==> src/rtl/writeback_pkg.sv <==
// Shared pipeline definitions used by the writeback stage: the writeback
// FSM state encoding, the default trap vector and small counter helpers.
package writeback_pkg;

  // Writeback FSM: RUN accepts results, FLUSH discards them while the
  // front of the pipeline is being killed after a redirect.
  typedef enum logic {
    RUN   = 1'b0,
    FLUSH = 1'b1
  } wb_state_e;

  // Default PC loaded on any exception.
  localparam logic [31:0] TRAP_VECTOR_DEFAULT = 32'h0000_0100;

  // Width of the flush down-counter; it supports holds of 1..7 cycles.
  localparam int FLUSH_CNT_W = 3;

  // Saturating 16-bit increment used by the trap counter.
  function automatic logic [15:0] sat_inc16(input logic [15:0] v);
    if (v == 16'hFFFF) begin
      return v;
    end
    return v + 16'd1;
  endfunction

  // Counter value loaded when entering FLUSH. The counter counts down to
  // zero, so a hold of N cycles loads N-1.
  function automatic logic [FLUSH_CNT_W-1:0] flush_load(input int cycles);
    return FLUSH_CNT_W'(cycles - 1);
  endfunction

endpackage

==> src/rtl/writeback.sv <==
// Writeback stage: retires execute-stage results into the register file,
// turns jumps and exceptions into a one-cycle fetch redirect followed by a
// pipeline flush of FLUSH_CYCLES cycles, and keeps trap/retire statistics.
//
// Handshake: ex_stall is permanently 0, so every cycle with ex_valid=1 is a
// transfer. The stage never backpressures; results offered while in FLUSH
// are accepted and silently dropped.
module writeback
  import writeback_pkg::*;
#(
  parameter logic [31:0] TRAP_VECTOR  = TRAP_VECTOR_DEFAULT,
  parameter int          FLUSH_CYCLES = 2
) (
  input  logic        clk,
  input  logic        reset,
  // Result handshake from execute
  input  logic        ex_valid,
  output logic        ex_stall,
  input  logic [4:0]  ex_rd,
  input  logic [31:0] ex_rd_val,
  input  logic [31:0] ex_inst_pc,
  input  logic        ex_jump,
  input  logic [31:0] ex_jump_pc,
  input  logic        ex_exception_valid,
  input  logic [5:0]  ex_exception_num,
  // Register-file write port
  output logic        rf_we,
  output logic [4:0]  rf_waddr,
  output logic [31:0] rf_wdata,
  // Pipeline kill and fetch redirect
  output logic        flush,
  output logic        redirect_valid,
  output logic [31:0] redirect_pc,
  // Trap state
  output logic [31:0] mepc,
  output logic [5:0]  mcause,
  output logic [15:0] trap_count,
  // Statistics
  output logic [63:0] retire_count,
  // FSM state, exposed for observation
  output logic        dbg_state
);

  localparam logic [FLUSH_CNT_W-1:0] FLUSH_LOAD = flush_load(FLUSH_CYCLES);

  wb_state_e              state_q, state_d;
  logic [FLUSH_CNT_W-1:0] fcnt_q, fcnt_d;
  logic                   flush_q, flush_d;
  logic                   redirect_valid_q, redirect_valid_d;
  logic [31:0]            redirect_pc_q, redirect_pc_d;
  logic                   rf_we_q, rf_we_d;
  logic [4:0]             rf_waddr_q, rf_waddr_d;
  logic [31:0]            rf_wdata_q, rf_wdata_d;
  logic [31:0]            mepc_q, mepc_d;
  logic [5:0]             mcause_q, mcause_d;
  logic [15:0]            trap_count_q, trap_count_d;
  logic [63:0]            retire_count_q, retire_count_d;

  logic transfer;
  logic take_trap;
  logic take_retire;
  logic take_jump;

  // Decode what the current transfer does; only meaningful in RUN.
  always_comb begin
    transfer    = ex_valid && (state_q == RUN);
    take_trap   = transfer && ex_exception_valid;
    take_retire = transfer && !ex_exception_valid;
    take_jump   = take_retire && ex_jump;
  end

  // Next-state and next-output logic for the writeback FSM.
  always_comb begin
    state_d          = state_q;
    fcnt_d           = fcnt_q;
    flush_d          = flush_q;
    redirect_valid_d = 1'b0;
    redirect_pc_d    = redirect_pc_q;
    rf_we_d          = 1'b0;
    rf_waddr_d       = rf_waddr_q;
    rf_wdata_d       = rf_wdata_q;
    mepc_d           = mepc_q;
    mcause_d         = mcause_q;
    trap_count_d     = trap_count_q;
    retire_count_d   = retire_count_q;

    case (state_q)
      RUN: begin
        if (take_trap) begin
          // Exception: no register write, capture cause and PC, and
          // redirect to the trap vector. Any jump request is ignored.
          mepc_d           = ex_inst_pc;
          mcause_d         = ex_exception_num;
          trap_count_d     = sat_inc16(trap_count_q);
          redirect_valid_d = 1'b1;
          redirect_pc_d    = TRAP_VECTOR;
          state_d          = FLUSH;
          fcnt_d           = FLUSH_LOAD;
          flush_d          = 1'b1;
        end else if (take_retire) begin
          // Normal retire. x0 is never written, but the address/data
          // registers still follow the retiring instruction.
          rf_we_d        = (ex_rd != 5'd0);
          rf_waddr_d     = ex_rd;
          rf_wdata_d     = ex_rd_val;
          retire_count_d = retire_count_q + 64'd1;
          if (take_jump) begin
            redirect_valid_d = 1'b1;
            redirect_pc_d    = ex_jump_pc;
            state_d          = FLUSH;
            fcnt_d           = FLUSH_LOAD;
            flush_d          = 1'b1;
          end
        end
      end

      FLUSH: begin
        // flush was raised on entry; it stays up while the counter runs
        // down and drops on the cycle the FSM returns to RUN.
        if (fcnt_q == '0) begin
          state_d = RUN;
          flush_d = 1'b0;
        end else begin
          fcnt_d = fcnt_q - 1'b1;
        end
      end

      default: begin
        state_d = RUN;
        fcnt_d  = '0;
        flush_d = 1'b0;
      end
    endcase
  end

  // State and output registers; synchronous reset wins over any transfer.
  always_ff @(posedge clk) begin
    if (reset) begin
      state_q          <= RUN;
      fcnt_q           <= '0;
      flush_q          <= 1'b0;
      redirect_valid_q <= 1'b0;
      redirect_pc_q    <= 32'd0;
      rf_we_q          <= 1'b0;
      rf_waddr_q       <= 5'd0;
      rf_wdata_q       <= 32'd0;
      mepc_q           <= 32'd0;
      mcause_q         <= 6'd0;
      trap_count_q     <= 16'd0;
      retire_count_q   <= 64'd0;
    end else begin
      state_q          <= state_d;
      fcnt_q           <= fcnt_d;
      flush_q          <= flush_d;
      redirect_valid_q <= redirect_valid_d;
      redirect_pc_q    <= redirect_pc_d;
      rf_we_q          <= rf_we_d;
      rf_waddr_q       <= rf_waddr_d;
      rf_wdata_q       <= rf_wdata_d;
      mepc_q           <= mepc_d;
      mcause_q         <= mcause_d;
      trap_count_q     <= trap_count_d;
      retire_count_q   <= retire_count_d;
    end
  end

  // The stage never stalls execute.
  assign ex_stall       = 1'b0;
  assign rf_we          = rf_we_q;
  assign rf_waddr       = rf_waddr_q;
  assign rf_wdata       = rf_wdata_q;
  assign flush          = flush_q;
  assign redirect_valid = redirect_valid_q;
  assign redirect_pc    = redirect_pc_q;
  assign mepc           = mepc_q;
  assign mcause         = mcause_q;
  assign trap_count     = trap_count_q;
  assign retire_count   = retire_count_q;
  assign dbg_state      = state_q;

endmodule
==> config.mk <==
export PLATFORM = ihp-sg13g2
export DESIGN_NAME = writeback
export DESIGN_NICKNAME = d
export VERILOG_FILES = /design/src/rtl/writeback_pkg.sv /design/src/rtl/writeback.sv
export SDC_FILE = /design/constraint.sdc
export NUM_CORES = 1
export LEC_CHECK = 0
export BUFFER_PORTS_ARGS = -buffer_cell sg13g2_buf_2
export CORE_MARGIN = 20
export CORE_UTILIZATION = 52
export DETAILED_ROUTE_END_ITERATION = 6
export GPL_TIMING_DRIVEN = 1
export PLACE_DENSITY_LB_ADDON = 0.05
export SETUP_SLACK_MARGIN = 0.3
export SLEW_MARGIN = 30
export SYNTH_ARGS = -nofsm -noshare
export SYNTH_HDL_FRONTEND = slang
export SYNTH_SLANG_ARGS = --single-unit
==> constraint.sdc <==
create_clock -name clk -period 1.85 [get_ports clk]
set_input_delay 0.185 -clock clk [delete_from_list [all_inputs] [get_ports clk]]
set_output_delay 0.185 -clock clk [all_outputs]
set_load 0.005 [all_outputs]
==> ihp-sg13g2_excerpts/config.mk <==
# Some lines of ihp-sg13g2/config.mk
# The design's config.mk overrides what is set with ?=.
export DONT_USE_CELLS += \
sg13g2_lgcp_1 \
sg13g2_sighold \
sg13g2_slgcp_1 \
sg13g2_dfrbp_2
export IO_PLACER_V ?= Metal2
export IO_PLACER_H ?= Metal3
export MIN_ROUTING_LAYER    ?= Metal2
export MAX_ROUTING_LAYER    ?= Metal5
==> ihp-sg13g2_excerpts/tech.lef <==
# Some lines of ihp-sg13g2/lef/sg13g2_tech.lef
LAYER Metal2
  TYPE ROUTING ;
  DIRECTION VERTICAL ;
  PITCH 0.48 ;
  WIDTH 0.20 ;
END Metal2
LAYER Metal3
  TYPE ROUTING ;
  DIRECTION HORIZONTAL ;
  PITCH 0.42 ;
  WIDTH 0.20 ;
END Metal3
LAYER Metal4
  TYPE ROUTING ;
  DIRECTION VERTICAL ;
  PITCH 0.48 ;
  WIDTH 0.20 ;
END Metal4
LAYER Metal5
  TYPE ROUTING ;
  DIRECTION HORIZONTAL ;
  PITCH 0.42 ;
  WIDTH 0.20 ;
END Metal5
# Some lines of ihp-sg13g2/lef/sg13g2_stdcell.lef
SITE CoreSite
  CLASS CORE ;
  SIZE 0.48 BY 3.78 ;
END CoreSite
==> ihp-sg13g2_excerpts/setRC.tcl <==
# Some lines of ihp-sg13g2/setRC.tcl
# kohm/um and pF/um, for estimates until the routed wires are extracted.
set_layer_rc -layer Metal2 -resistance 2.53519E-03 -capacitance 1.69121E-04
set_layer_rc -layer Metal3 -resistance 1.54329E-03 -capacitance 1.82832E-04
set_layer_rc -layer Metal4 -resistance 6.31424E-04 -capacitance 1.66454E-04
set_layer_rc -layer Metal5 -resistance 6.84051E-04 -capacitance 8.57431E-05
set_wire_rc -signal -resistance 2.07259E-03 -capacitance 1.73072E-04
set_wire_rc -clock -resistance 2.48603E-03 -capacitance 1.44812E-04
==> ihp-sg13g2_excerpts/cells.lib <==
/* An excerpt, not the whole library; the values are those that the flow read. Cells: for some kinds
   of gate, the type with the most instances after synthesis of the first run. It also covers part
   of the worst setup path after layout of the first run. Some of that path's arcs have their delay
   table, with only the index points near the path's slews and loads. Where several tables fit an
   arc's edges, the slowest sets its delay; tables that set no delay on this path are left out.
   Everything else is left out. */
/* ihp-sg13g2/lib/sg13g2_stdcell_typ_1p20V_25C.lib */
library (sg13g2_stdcell_typ_1p20V_25C) {
  delay_model : table_lookup;
  capacitive_load_unit (1,pf);
  leakage_power_unit : "1pW";
  time_unit : "1ns";
  voltage_unit : "1V";
  nom_temperature : 25;
  nom_voltage : 1.2;
  operating_conditions (sg13g2_stdcell_typ_1p20V_25C) {
    process : 1;
    temperature : 25;
    voltage : 1.2;
  }
  lu_table_template (TIMING_DELAY_7x7ds1) {
    variable_1 : input_net_transition;
    variable_2 : total_output_net_capacitance;
  }
  cell (sg13g2_a21oi_1) {
    area : 9.072;
    cell_leakage_power : 114.477;
    pin (Y) {
      direction : "output";
      function : "!((A1*A2)+B1)";
    }
    pin (A1) {
      direction : "input";
      capacitance : 0.00301392;
    }
    pin (A2) {
      direction : "input";
      capacitance : 0.00304949;
    }
    pin (B1) {
      direction : "input";
      capacitance : 0.00287829;
    }
  }
  cell (sg13g2_buf_1) {
    area : 7.2576;
    pin (X) {
      direction : "output";
      function : "A";
      timing () {
        related_pin : "A";
        timing_sense : positive_unate;
        timing_type : combinational;
        cell_rise (TIMING_DELAY_7x7ds1) {
          index_1 ("0.0966, 0.174");
          index_2 ("0.001, 0.0234");
          values ( \
            "0.0829743, 0.149228", \
            "0.103788, 0.170779" \
          );
        }
      }
    }
    pin (A) {
      direction : "input";
      capacitance : 0.00226339;
    }
  }
  cell (sg13g2_dfrbpq_1) {
    area : 48.9888;
    cell_leakage_power : 510.516;
    pin (Q) {
      direction : "output";
      function : "IQ";
      timing () {
        related_pin : "CLK";
        timing_sense : non_unate;
        timing_type : rising_edge;
        cell_rise (TIMING_DELAY_7x7ds1) {
          index_1 ("0.0186, 0.0966");
          index_2 ("0.001, 0.0234, 0.039");
          values ( \
            "0.156312, 0.221556, 0.264872", \
            "0.193883, 0.259702, 0.303134" \
          );
        }
      }
    }
    pin (CLK) {
      direction : "input";
      capacitance : 0.00276968;
    }
    pin (D) {
      direction : "input";
      capacitance : 0.00141962;
    }
    pin (RESET_B) {
      direction : "input";
      capacitance : 0.00508666;
    }
    ff (IQ,IQN) {
      clear : "RESET_B'";
      clocked_on : "CLK";
      next_state : "D";
    }
  }
  cell (sg13g2_mux2_1) {
    area : 18.144;
    pin (X) {
      direction : "output";
      function : "(!S*A0)+(S*A1)";
      timing () {
        related_pin : "S";
        timing_sense : negative_unate;
        timing_type : combinational;
        when : "(A0 * !A1)";
        cell_fall (TIMING_DELAY_7x7ds1) {
          index_1 ("0.0966, 0.174");
          index_2 ("0.001, 0.0234");
          values ( \
            "0.171992, 0.237997", \
            "0.193266, 0.259153" \
          );
        }
      }
    }
    pin (A0) {
      direction : "input";
      capacitance : 0.00278055;
    }
    pin (A1) {
      direction : "input";
      capacitance : 0.00288461;
    }
    pin (S) {
      direction : "input";
      capacitance : 0.00505031;
    }
  }
  cell (sg13g2_nand2_1) {
    area : 7.2576;
    cell_leakage_power : 81.2456;
    pin (Y) {
      direction : "output";
      function : "!(A*B)";
    }
    pin (A) {
      direction : "input";
      capacitance : 0.00288593;
    }
    pin (B) {
      direction : "input";
      capacitance : 0.00297812;
    }
  }
  cell (sg13g2_nand4_1) {
    area : 10.8864;
    pin (Y) {
      direction : "output";
      function : "!(A*B*C*D)";
      timing () {
        related_pin : "A";
        timing_sense : negative_unate;
        timing_type : combinational;
        cell_fall (TIMING_DELAY_7x7ds1) {
          index_1 ("0.0966, 0.174");
          index_2 ("0.001, 0.0234");
          values ( \
            "0.0832838, 0.269501", \
            "0.101703, 0.302745" \
          );
        }
      }
      timing () {
        related_pin : "B";
        timing_sense : negative_unate;
        timing_type : combinational;
        cell_fall (TIMING_DELAY_7x7ds1) {
          index_1 ("0.0186, 0.0966, 0.174");
          index_2 ("0.001, 0.0234");
          values ( \
            "0.0712232, 0.249198", \
            "0.0971045, 0.281225", \
            "0.115536, 0.311595" \
          );
        }
      }
    }
    pin (A) {
      direction : "input";
      capacitance : 0.00287103;
    }
    pin (B) {
      direction : "input";
      capacitance : 0.00301034;
    }
    pin (C) {
      direction : "input";
      capacitance : 0.00302907;
    }
    pin (D) {
      direction : "input";
      capacitance : 0.00299934;
    }
  }
  cell (sg13g2_nor4_1) {
    area : 10.8864;
    pin (Y) {
      direction : "output";
      function : "!(A+B+C+D)";
      timing () {
        related_pin : "B";
        timing_sense : negative_unate;
        timing_type : combinational;
        cell_rise (TIMING_DELAY_7x7ds1) {
          index_1 ("0.0186, 0.0966");
          index_2 ("0.001, 0.0234");
          values ( \
            "0.110973, 0.377816", \
            "0.136035, 0.404107" \
          );
        }
      }
    }
    pin (A) {
      direction : "input";
      capacitance : 0.00298675;
    }
    pin (B) {
      direction : "input";
      capacitance : 0.003003;
    }
    pin (C) {
      direction : "input";
      capacitance : 0.00297233;
    }
    pin (D) {
      direction : "input";
      capacitance : 0.00283259;
    }
  }
}
# Cells and area after synthesis of the first run, for the excerpt's cell types
# lib_cell n area_um2
set synth_cells_by_type {}
lappend synth_cells_by_type {nand2_1 242 1756.3}
lappend synth_cells_by_type {dfrbpq_1 194 9503.8}
lappend synth_cells_by_type {a21oi_1 141 1279.2}
lappend synth_cells_by_type {buf_1 60 435.5}
lappend synth_cells_by_type {nand4_1 28 304.8}
lappend synth_cells_by_type {mux2_1 18 326.6}
lappend synth_cells_by_type {nor4_1 11 119.8}
lappend synth_cells_by_type {{other types (24)} 283 2786.9}
lappend synth_cells_by_type {{all cells} 977 16512.9}

# Worst setup path after layout of the first run, arc by arc
# With extracted wires. A load is pins plus wire; the timer also models wire resistance, so a delay can differ from the table's value at that load.
dict set report layout_launch {
  path_kind {register -> register}
  launch_clk_at_ns 0.3627
}
# lib_cell pins edge_in_out input_wire_delay_ns in_slew_ns fanout output_load_pF cell_delay_ns t_out_ns
set layout_arcs {}
lappend layout_arcs {dfrbpq_1 {CLK to Q} {rise to rise} 0.0000 0.0252 5 0.0229 0.2231 0.5858}
lappend layout_arcs {nand4_1 {A to Y} {rise to fall} 0.0002 0.0993 1 0.0040 0.1092 0.6951}
lappend layout_arcs {buf_2 {A to X} {fall to fall} 0.0000 0.0911 2 0.0144 0.1130 0.8082}
lappend layout_arcs {nor3_2 {A to Y} {fall to rise} 0.0003 0.0359 2 0.0124 0.1266 0.9351}
lappend layout_arcs {buf_1 {A to X} {rise to rise} 0.0003 0.1205 1 0.0056 0.1030 1.0383}
lappend layout_arcs {nand4_1 {B to Y} {rise to fall} 0.0001 0.0355 1 0.0047 0.1061 1.1445}
lappend layout_arcs {buf_4 {A to X} {fall to fall} 0.0000 0.0957 4 0.0219 0.1139 1.2584}
lappend layout_arcs {buf_4 {A to X} {fall to fall} 0.0006 0.0328 5 0.0231 0.0845 1.3436}
lappend layout_arcs {nor4_1 {B to Y} {fall to rise} 0.0003 0.0317 1 0.0070 0.1861 1.5299}
lappend layout_arcs {mux2_1 {S to X} {rise to fall} 0.0001 0.1737 1 0.0022 0.1968 1.7268}
dict set report layout_path_end {
  t_arrival_ns 1.7268
  required_ns 2.0992
  slack_ns 0.3724
}

==> metrics.md, run 1 <==
| Metric | Value |
|---|---|
| Final GP Congestion | 0.596 |
| Clk sinks | 194 |
| Hold Slack | 21.6 ps |
| Top-area cell type share of the netlist area | 0.576 |
| Largest net degree at the start of global routing | 17 |
| Cells after Synth | 977 |
| Worst-path fanout max | 5 |
| Root Driver | buf_8 |
| Post-layout min period | 1480 ps |
| GRT Total Usage | 0.117 |
| Post-Route Skew | 3.83 ps |
| Total negative setup slack | 0 ps |
| Failing checks | max-fanout violations |
| Most frequent cells in the layout | buf_2 (317), nand2_1 (242), tiehi (194) |
| Seq pwr share | 0.569 |
| DP Worst Slack | 145 ps |
| Commonest non-fill, non-tap cell in the layout | buf_2 |
| RSZ-0062 raised after global routing | true |
| Drt pass-1 iters | 5 |
| Routed vias/inst | 5.38 |
| Via Count | 8991 |
| Pins over their fanout limit | 1 |
| Initial core utilization | 0.535 |
| Worst Setup End Kind | flip-flop |
| #FFs+latches synth | 194 |
| Register area | 9510 um^2 |
| Worst R2R Start | retire_count[3] |
| CP Class | reg2reg |
| FF-to-FF path depth | 9 |
| Comb pwr share | 0.061 |
| Warnings, synthesis | 1 |
| Int Pwr | 8700 uW |
| Final setup viols | 0 |
| Fin crit share | 0.799 |
| Hold Crit Endpoint | mepc[21] |
| Final WL | 42600 um |
| Vias in the first global route | 9106 |
| H-tree Lvls | 5 |
| Worst vdd ir | 7.01 mV |
| Pwr dens | 423 nW/um^2 |
| Reg-to-Reg End | retire_count[53] |
| Initial antenna violation count | 0 |
| Slew HR | 0.849 |
| Total Power | 10300 uW |
| Final worst slack | 372 ps |
| Port Buffers | 302 |
| Leading area contributor after synthesis | dfrbpq_1 |
| Synthesis-to-finish area growth | 47.3% |
| Worst reg-to-reg setup slack | 370 ps |
| Die X | 218 um |
| Total core area | 30900 um^2 |
| Tightest Pin Transition | 378 ps |
| Distinct cell type count after synthesis | 31 |
| Synthesized area per cell | 16.9 um^2 |
| Footprint of the multi-input gates | 6430 um^2 |
| CTS tree | built |
| Max-cap violations | 0 |
| Nets@finish | 1782 |
| I/O pin cnt | 304 |
| CP required | 2100 ps |
| GR Overflow Total | 0 |
| Ranking of synthesized cells by area | dfrbpq_1 (58%), nand2_1 (11%), a21oi_1 (7.7%) |
| Switching Power | 1610 uW |
| DRC violation count after routing | 0 |
| First-pass GRT wire length | 64400 um |
| Cell Area, Synth | 16500 um^2 |
| Pins Over Slew Limit | 0 |
| Startpoint Class | flip-flop |
| CTS max path bufs | 3 |
| CTS Buf Count | 49 |
| Leak | 0.593 uW |
| Sw Ratio | 0.156 |
| Clock latency on the worst-skew pair | 370 ps |
| DRT antenna net count | 0 |
| Fmax | 677 MHz |
| Tapcells | 0 |
| Routed len/inst | 25.5 um |
| Worst Path Arrival | 1730 ps |
| Clock share of power | 0.370 |
| Fin util | 0.788 |
| Number of placement rows | 46 |
| Class of the worst hold path | in2reg |
| Dpl hpwl | 30600 um |
| Hold depth | 3 |
| Filler instances | 1253 |
| Outcome | complete, but fails checks |
| Register area share after synthesis | 0.576 |
| Hold Crit Start | ex_inst_pc[21] |
| Final Hold Violating Endpoints | 0 |
| # diodes | 0 |
| Die ar. | 47600 um^2 |
| Synth Flop Type | dfrbpq_1 |
| Share of cells above drive strength 1 | 0.237 |
| Starting DRC count in detailed routing | 444 |
| Clk slew on worst S/H paths | 30 ps |
| Die H | 218 um |
==> synth_stat cells, drive strengths merged, types with 16 or more instances <==
cell type / number
nand2: 243
dfrbpq: 194
a21oi: 141
buf: 72
nor2: 63
o21ai: 33
nand4: 28
or3: 21
inv: 20
nand3: 20
nor2b: 20
nor3: 19
mux2: 18
xor2: 16
==> per-stage QoR <==
| step | cell area [um^2] | std cells |
|---|---|---|
| floorplan | 17900 | 1170 |
| global placement | 20800 | 1492 |
| detailed placement | 20800 | 1492 |
| CTS | 24100 | 1653 |
| global route | 24300 | 1670 |
| finish | 24300 | 1670 |
==> power groups by stage <==
stage / Clock (uW) / Combinational, uW / Sequential, uW
after floorplan: 0 / 208 / 5900
after global placement: 0 / 451 / 5900
after detailed placement: 0 / 458 / 5900
after CTS: 3870 / 599 / 5850
after global routing: 4050 / 686 / 5860
final: 3820 / 628 / 5860
==> critical path: stages (launching register included) <==
cell      delay (ps)
dfrbpq_1         220
nand4_1          110
buf_2            110
nor3_2           130
buf_1            100
nand4_1          110
buf_4            110
buf_4             80
nor4_1           190
mux2_1           200
==> state kept, by name, summed over array words and instances, names as in the netlist <==
signal	count
rf_wdata	32
redirect_pc	32
retire_count	64
trap_count	16
flush	1
fcnt_q	3
mepc	32
redirect_valid	1
dbg_state	1
rf_waddr	5
mcause	6
rf_we	1
==> layout make-up <==
type                    count  share of cell area
repair buffers            521               0.220
clock inverters             2            0.000447
multi-input cells         689               0.264
tie cells                 195              0.0582
clock buffers              49              0.0618
inverters                  20             0.00447
flip-flops and latches    194               0.391
==> metal layers <==
layer	global-route usage	wire, um	up-vias
Metal1	-	-	4637
Metal2	0.298	22500	4110
Metal3	0.179	18500	244
Metal4	0.00424	1660	0
Metal5	0	0	-
==> how the worst max path moves through the flow <==
stage	end	slack [ps]	depth (start not counted)	start
final	retire_count[53]	370	9	retire_count[3]
after detailed placement	retire_count[50]	140	6	retire_count[9]
after CTS	retire_count[61]	300	6	retire_count[25]
after global routing	retire_count[41]	280	9	retire_count[11]
after floorplan	retire_count[61]	440	7	retire_count[26]
after global placement	retire_count[50]	170	6	retire_count[11]
==> cells by family after synthesis <==
group,Yosys count,synth area share
AOI/OAI and AO/OA,175,0.0964
other,2,0.000879
muxes,18,0.0198
and+or+nand+nor,467,0.241
xor gates and xnor gates,29,0.0255
DFF,194,0.576
buffers and inverters,92,0.0405
==> what timing repair did <==
item | 4_1_cts | 5_1_grt
hold buffers | 103 | 1
endpoints found under the hold margin | 104 | 1
pin swaps | 4 | 10
setup buffers | 7 | 16
setup endpoints to repair | 34 | 89
gates resized for setup | 2 | 17
cloned | 0 | 0
Power figures use the tool's default switching activity.
==> run 2: changes to the inputs <==
--- a/config.mk
+++ b/config.mk
@@ -7,7 +7,7 @@
 export LEC_CHECK = 0
 export BUFFER_PORTS_ARGS = -buffer_cell sg13g2_buf_2
 export CORE_MARGIN = 20
-export CORE_UTILIZATION = 52
+export CORE_UTILIZATION = 47
 export DETAILED_ROUTE_END_ITERATION = 6
 export GPL_TIMING_DRIVEN = 1
 export PLACE_DENSITY_LB_ADDON = 0.05
==> constraint.sdc (replaced) <==
create_clock -name clk -period 1.2 [get_ports clk]
set_input_delay 0.12 -clock clk [delete_from_list [all_inputs] [get_ports clk]]
set_output_delay 0.12 -clock clk [all_outputs]
set_load 0.005 [all_outputs]
==> metrics.md, run 2 (same netlist as run 1, synthesis figures left out) <==
| Metric | Value |
|---|---|
| Outcome | complete, but fails checks |
| Failing checks | max-fanout violations, negative setup slack |
| GR Overflow Total | 0 (unchanged) |
| Routed vias/inst | 5.72 (+6.2%) |
| RSZ-0062 raised after global routing | true |
| DP Worst Slack | -187 ps (-331 ps) |
| Design Area, Final | 30100 um^2 (+24%) |
| Final worst slack | -231 ps (-603 ps) |
| Class of the worst hold path | in2reg |
| Root Driver | buf_8 |
| Initial core utilization | 0.486 (-0.0486) |
| CTS tree | built |
| Most frequent cells in the layout | buf_2 (349), tiehi (194), nand2_2 (159) |
| Clk slew on worst S/H paths | 30 ps (about the same) |
| First-pass GRT wire length | 75800 um (+18%) |
| Area after DPL | 22600 um^2 (+8.5%) |
| Pins over their fanout limit | 1 (unchanged) |
| Largest net degree at the start of global routing | 17 (unchanged) |
| Max-cap violations | 0 (unchanged) |
| Slew HR | 0.889 (+0.0401) |
| Starting DRC count in detailed routing | 816 (+84%) |
| Fin cells | 1878 (+12%) |
| CTS max path bufs | 3 (unchanged) |
| DRT antenna net count | 0 (unchanged) |
| Dpl hpwl | 32600 um (+6.5%) |
| Tightest Pin Transition | 277 ps (-101 ps) |
| Busiest grt layer | Metal2 |
| CP Class | reg2reg |
| Final Hold Violating Endpoints | 0 (unchanged) |
| Pins Over Slew Limit | 0 (unchanged) |
| Metal3 usage | 0.181 (+0.00175) |
| CTS Buf Count | 49 (unchanged) |
| Worst Path Arrival | 1680 ps (-50 ps) |
| # diodes | 0 (unchanged) |
| # placed instances | 1612 (+8.0%) |
| Clock latency on the worst-skew pair | 370 ps (about the same) |
| Metal2 usage | 0.343 (+0.0448) |
| Commonest non-fill, non-tap cell in the layout | buf_2 |
| Clk sinks | 194 (unchanged) |
| Fmax | 699 MHz (+3.3%) |
| Final WL | 59000 um (+38%) |
| Leak | 0.613 uW (+3.4%) |
| Worst Setup End Kind | flip-flop |
| GR Util Metal4 | 0.00528 (+0.00104) |
| H-tree Lvls | 5 (unchanged) |
| Max FFs per register | 64 (unchanged) |
| Total Power | 16800 uW (+63%) |
| Startpoint Class | flip-flop |
| Post-Route Skew | 6.89 ps (+3.05 ps) |
| Register area | 9580 um^2 (+0.69%) |
| GRT Total Usage | 0.127 (+0.0106) |
| Footprint of the multi-input gates | 7790 um^2 (+21%) |
| DRC violation count after routing | 0 (unchanged) |
| Initial antenna violation count | 0 (unchanged) |
| Nets@finish | 1987 (+12%) |
| Total core area | 34000 um^2 (+10%) |
| Routed len/inst | 31.4 um (+23%) |
| Vias in the first global route | 10200 (+12%) |
| Port Buffers | 302 (unchanged) |
| Share of cells above drive strength 1 | 0.478 (+0.242) |
| Via Count | 10700 (+19%) |
| Die H | 227 um (+4.2%) |
| Drt pass-1 iters | 5 (unchanged) |
| I/O pin cnt | 304 (unchanged) |
| Tapcells | 0 (unchanged) |
| Fin crit share | 1.19 (+0.394) |
| Worst-path fanout max | 3 (-2) |
| Final setup viols | 150 (+150) |
| Final GP Congestion | 0.583 (-2.2%) |
| Die ar. | 51700 um^2 (+8.6%) |
| Pwr dens | 559 nW/um^2 (+32%) |
| CP required | 1450 ps (-650 ps) |
| Number of placement rows | 48 (+4.3%) |
| Synthesis-to-finish area growth | 82.0% |
| Post-layout min period | 1430 ps (-46.6 ps) |
| Worst vdd ir | 20.6 mV (+190%) |
| Filler instances | 903 (-28%) |
| Die X | 227 um (+4.2%) |
## run 2: cell types whose count changed in the layout (fill, tap and decap cells not counted), sizes merged
cell	before	now
dlygate4sd3	104	107
buf	466	671
## run 2: critical path: stages, from the launching register on
cell      delay (ps)
dfrbpq_2         180
buf_2             80
buf_8             80
nor2b_2          100
buf_1            100
and4_1           170
buf_2            100
buf_2             80
nand4_1          220
buf_1            140
a21oi_2           60
## run 2: power by group
group / internal [uW] / total [uW] / switching, uW
Sequential: 8980 / 9050 / 78.1
Combinational: 879 / 1640 / 765
Clock: 3990 / 6100 / 2100
## run 2: worst paths after layout
check                                from        endpoint  slack, ps  depth (start not counted)
worst max register to register  dbg_state  trap_count[15]       -230                         10
worst max-delay path            dbg_state  trap_count[15]       -230                         10
worst min register to register  mcause[2]       mcause[2]        290                          2
worst min-delay path                reset   trap_count[0]         70                          4
## run 2: final cells by class
class,count,area share
sequential,194,0.319
timing repair buffer,726,0.321
multi-input combinational,689,0.259
clock inverter,2,0.000362
inverter,20,0.00362
tie,195,0.0471
clock buffer,52,0.0508
## run 2: metal layers
metal / wire, um / part of all wire
Metal4: 4460 / 0.076
Metal2: 31500 / 0.53
Metal5: 23 / 0.00039
Metal3: 23000 / 0.39
## run 2: timing repair
item	CTS	global route
endpoints found under the setup margin	231	258
pin swaps	81	76
cloned	0	0
gates resized for setup	251	254
hold endpoints to repair	108	0
setup buffers	60	45
hold buffers	107	0
## run 2: per-stage QoR
stage / util / hold WS, ps / TNS [ps]
2_1_floorplan: - / 219 / -3940
3_3_place_gp: 0.664 / 284 / -4080
3_5_place_dp: 0.664 / 288 / -6300
4_1_cts: 0.828 / 59.0 / -6400
5_1_grt: 0.885 / 78.4 / -30170
6_report: 0.885 / 73.0 / -18530
==> run 3: changes to the inputs <==
--- a/config.mk
+++ b/config.mk
@@ -10,6 +10,7 @@
 export CORE_UTILIZATION = 47
 export DETAILED_ROUTE_END_ITERATION = 6
 export GPL_TIMING_DRIVEN = 1
+export MAX_ROUTING_LAYER = Metal4
 export PLACE_DENSITY_LB_ADDON = 0.05
 export SETUP_SLACK_MARGIN = 0.3
 export SLEW_MARGIN = 30
==> metrics.md, run 3 (same netlist as run 1, synthesis figures left out) <==
| Metric | Value |
|---|---|
| GR Overflow Total | 0 (unchanged) |
| Synthesis-to-finish area growth | 81.2% |
| Worst Path Arrival | 1690 ps (about the same) |
| Pwr dens | 562 nW/um^2 (+0.61%) |
| Total Power | 16800 uW (+0.13%) |
| Most used cell, CP | buf_2 |
| Slowest cell delay on critical path | 210 ps (about the same) |
| Share of cells above drive strength 1 | 0.469 (-0.00880) |
| Max FFs per register | 64 (unchanged) |
| Clock share of power | 0.365 (+0.002) |
| Most frequent cells in the layout | buf_2 (351), tiehi (194), dfrbpq_1 (155) |
| DRT antenna net count | 0 (unchanged) |
| Final WL | 58700 um (-0.59%) |
| Tapcells | 0 (unchanged) |
| Die ar. | 51700 um^2 (unchanged) |
| Final GP Congestion | 0.731 (+25%) |
| Initial core utilization | 0.486 (unchanged) |
| Final Hold Violating Endpoints | 0 (unchanged) |
| Worst vdd ir | 38.2 mV (+86%) |
| Routed len/inst | 31.3 um (-0.53%) |
| Post-layout min period | 1430 ps (+2.12 ps) |
| CTS Buf Count | 49 (unchanged) |
| Tightest Pin Transition | 268 ps (-8.97 ps) |
| Total negative setup slack | -16730 ps (+1800 ps) |
| Final setup viols | 163 (+8.7%) |
| RSZ-0062 raised after global routing | true |
| Initial antenna violation count | 0 (unchanged) |
| Die H | 227 um (unchanged) |
| Fin util | 0.881 (-0.00422) |
| Failing checks | max-fanout violations, negative setup slack |
| Wl on Metal2 | 32200 um (+2.1%) |
| Clock latency on the worst-skew pair | 380 ps (about the same) |
| Metal3 WL | 23000 um (about the same) |
| Sw Ratio | 0.177 (+0.00131) |
| Largest net degree at the start of global routing | 17 (unchanged) |
| Footprint of the multi-input gates | 7710 um^2 (-0.96%) |
| DRC violation count after routing | 0 (unchanged) |
| Total core area | 34000 um^2 (unchanged) |
| GRT Total Usage | 0.176 (+0.0490) |
| Die X | 227 um (unchanged) |
| Dpl hpwl | 32600 um (unchanged) |
| Root Driver | buf_8 |
| WP buf/inv | 4 (-2) |
| Startpoint Class | flip-flop |
| Number of placement rows | 48 (unchanged) |
| Metal4 routed WL | 3480 um (-22%) |
| CTS max path bufs | 3 (unchanged) |
| Port Buffers | 302 (unchanged) |
| Filler instances | 945 (+4.7%) |
| Slowest stage cell, crit path | nor4_2 |
| Final worst slack | -233 ps (-2.12 ps) |
| Int Pwr | 13800 uW (about the same) |
| Register area | 9570 um^2 (about the same) |
| Commonest non-fill, non-tap cell in the layout | buf_2 |
| Routed vias/inst | 5.71 (-0.11%) |
| Max-cap violations | 0 (unchanged) |
| Comb pwr share | 0.097 (about the same) |
| Slew HR | 0.893 (+0.00358) |
| CP required | 1460 ps (about the same) |
| Fin crit share | 1.19 (+0.00176) |
| H-tree Lvls | 5 (unchanged) |
| CTS tree | built |
| Fmax | 698 MHz (-0.15%) |
| Outcome | complete, but fails checks |
| Starting DRC count in detailed routing | 775 (-5.0%) |
| Vias in the first global route | 10300 (+1.2%) |
| Worst path cell trace | nand2b_2, buf_1, buf_2, buf_8, nor4_2, buf_2, nand4_1, nor3_1, a21o_1 |
| # diodes | 0 (unchanged) |
| Family with the most delay on the worst path | simple AND/OR/NAND/NOR gates |
| Worst Setup End Kind | flip-flop |
| Leak | 0.614 uW (about the same) |
| Drt pass-1 iters | 5 (unchanged) |
| Clk sinks | 194 (unchanged) |
| Worst-path fanout max | 5 (+2) |
| Post-Route Skew | 8.31 ps (+1.43 ps) |
| Pins over their fanout limit | 1 (unchanged) |
| First-pass GRT wire length | 76000 um (+0.24%) |
| Via Count | 10700 (-0.17%) |
| CP Class | reg2reg |
| Switching Power | 2970 uW (+0.88%) |
| Pins Over Slew Limit | 0 (unchanged) |
| Nets@finish | 1986 (-0.050%) |
| I/O pin cnt | 304 (unchanged) |
| Class of the worst hold path | in2reg |
| Seq pwr share | 0.538 (about the same) |
| DP Worst Slack | -187 ps (unchanged) |
| Clk slew on worst S/H paths | 30 ps (about the same) |
[run 3: changes by cell type in the layout (fill, tap and decap cells not counted), sizes merged]
cell | before | now
buf | 671 | 670
[run 3: worst paths after layout]
| kind | slack [ps] | end | start | depth (start not counted) |
|---|---|---|---|---|
| setup / recovery | -230 | retire_count[19] | dbg_state | 9 |
| hold / removal | 90 | trap_count[2] | reset | 3 |
| setup reg to reg | -230 | retire_count[19] | dbg_state | 9 |
| hold reg to reg | 290 | mcause[2] | mcause[2] | 2 |
[run 3: layout make-up]
| type | instances | share of cell area |
|---|---|---|
| flip-flops and latches | 194 | 0.320 |
| repair buffers | 725 | 0.320 |
| multi-input cells | 689 | 0.258 |
| clock buffers | 52 | 0.0510 |
| tie cells | 195 | 0.0473 |
| inverters | 20 | 0.00364 |
| clock inverters | 2 | 0.000364 |
[run 3: stage by stage]
| step | hold slack, ps | std cells | instance area (um^2) |
|---|---|---|---|
| floorplan | 219 | 1170 | 18900 |
| global placement | 284 | 1611 | 22600 |
| detailed placement | 288 | 1612 | 22600 |
| CTS | 59.0 | 1833 | 28100 |
| global route | 84.7 | 1877 | 29900 |
| finish | 85.3 | 1877 | 29900 |
[run 3: tightest hold or removal path, stage by stage]
cell    delay, ps
buf_2          80
inv_1         110
and3_1        110
[run 3: power by group through the flow]
stage                     Sequential, uW  Combinational (uW)  Clock [uW]
after global routing                9060                1710        6410
after CTS                           9030                1360        6040
after global placement              9100                 824           0
after detailed placement            9100                 833           0
after floorplan                     9100                 441           0
final                               9050                1630        6140
[run 3: routing by layer]
| layer | part of all wire | track usage | vias to the layer above |
|---|---|---|---|
| Metal5 | 0 | - | - |
| Metal4 | 0.059 | 0.00528 | 0 |
| Metal3 | 0.39 | 0.181 | 475 |
| Metal2 | 0.55 | 0.342 | 5186 |
| Metal1 | - | - | 5057 |
[run 3: what timing repair did]
| action | in CTS | in global routing |
|---|---|---|
| setup buffers | 60 | 44 |
| endpoints found under the hold margin | 108 | 0 |
| endpoints found under the setup margin | 231 | 258 |
| hold buffers | 107 | 0 |
| resized for setup | 251 | 232 |
| pin swaps | 81 | 68 |
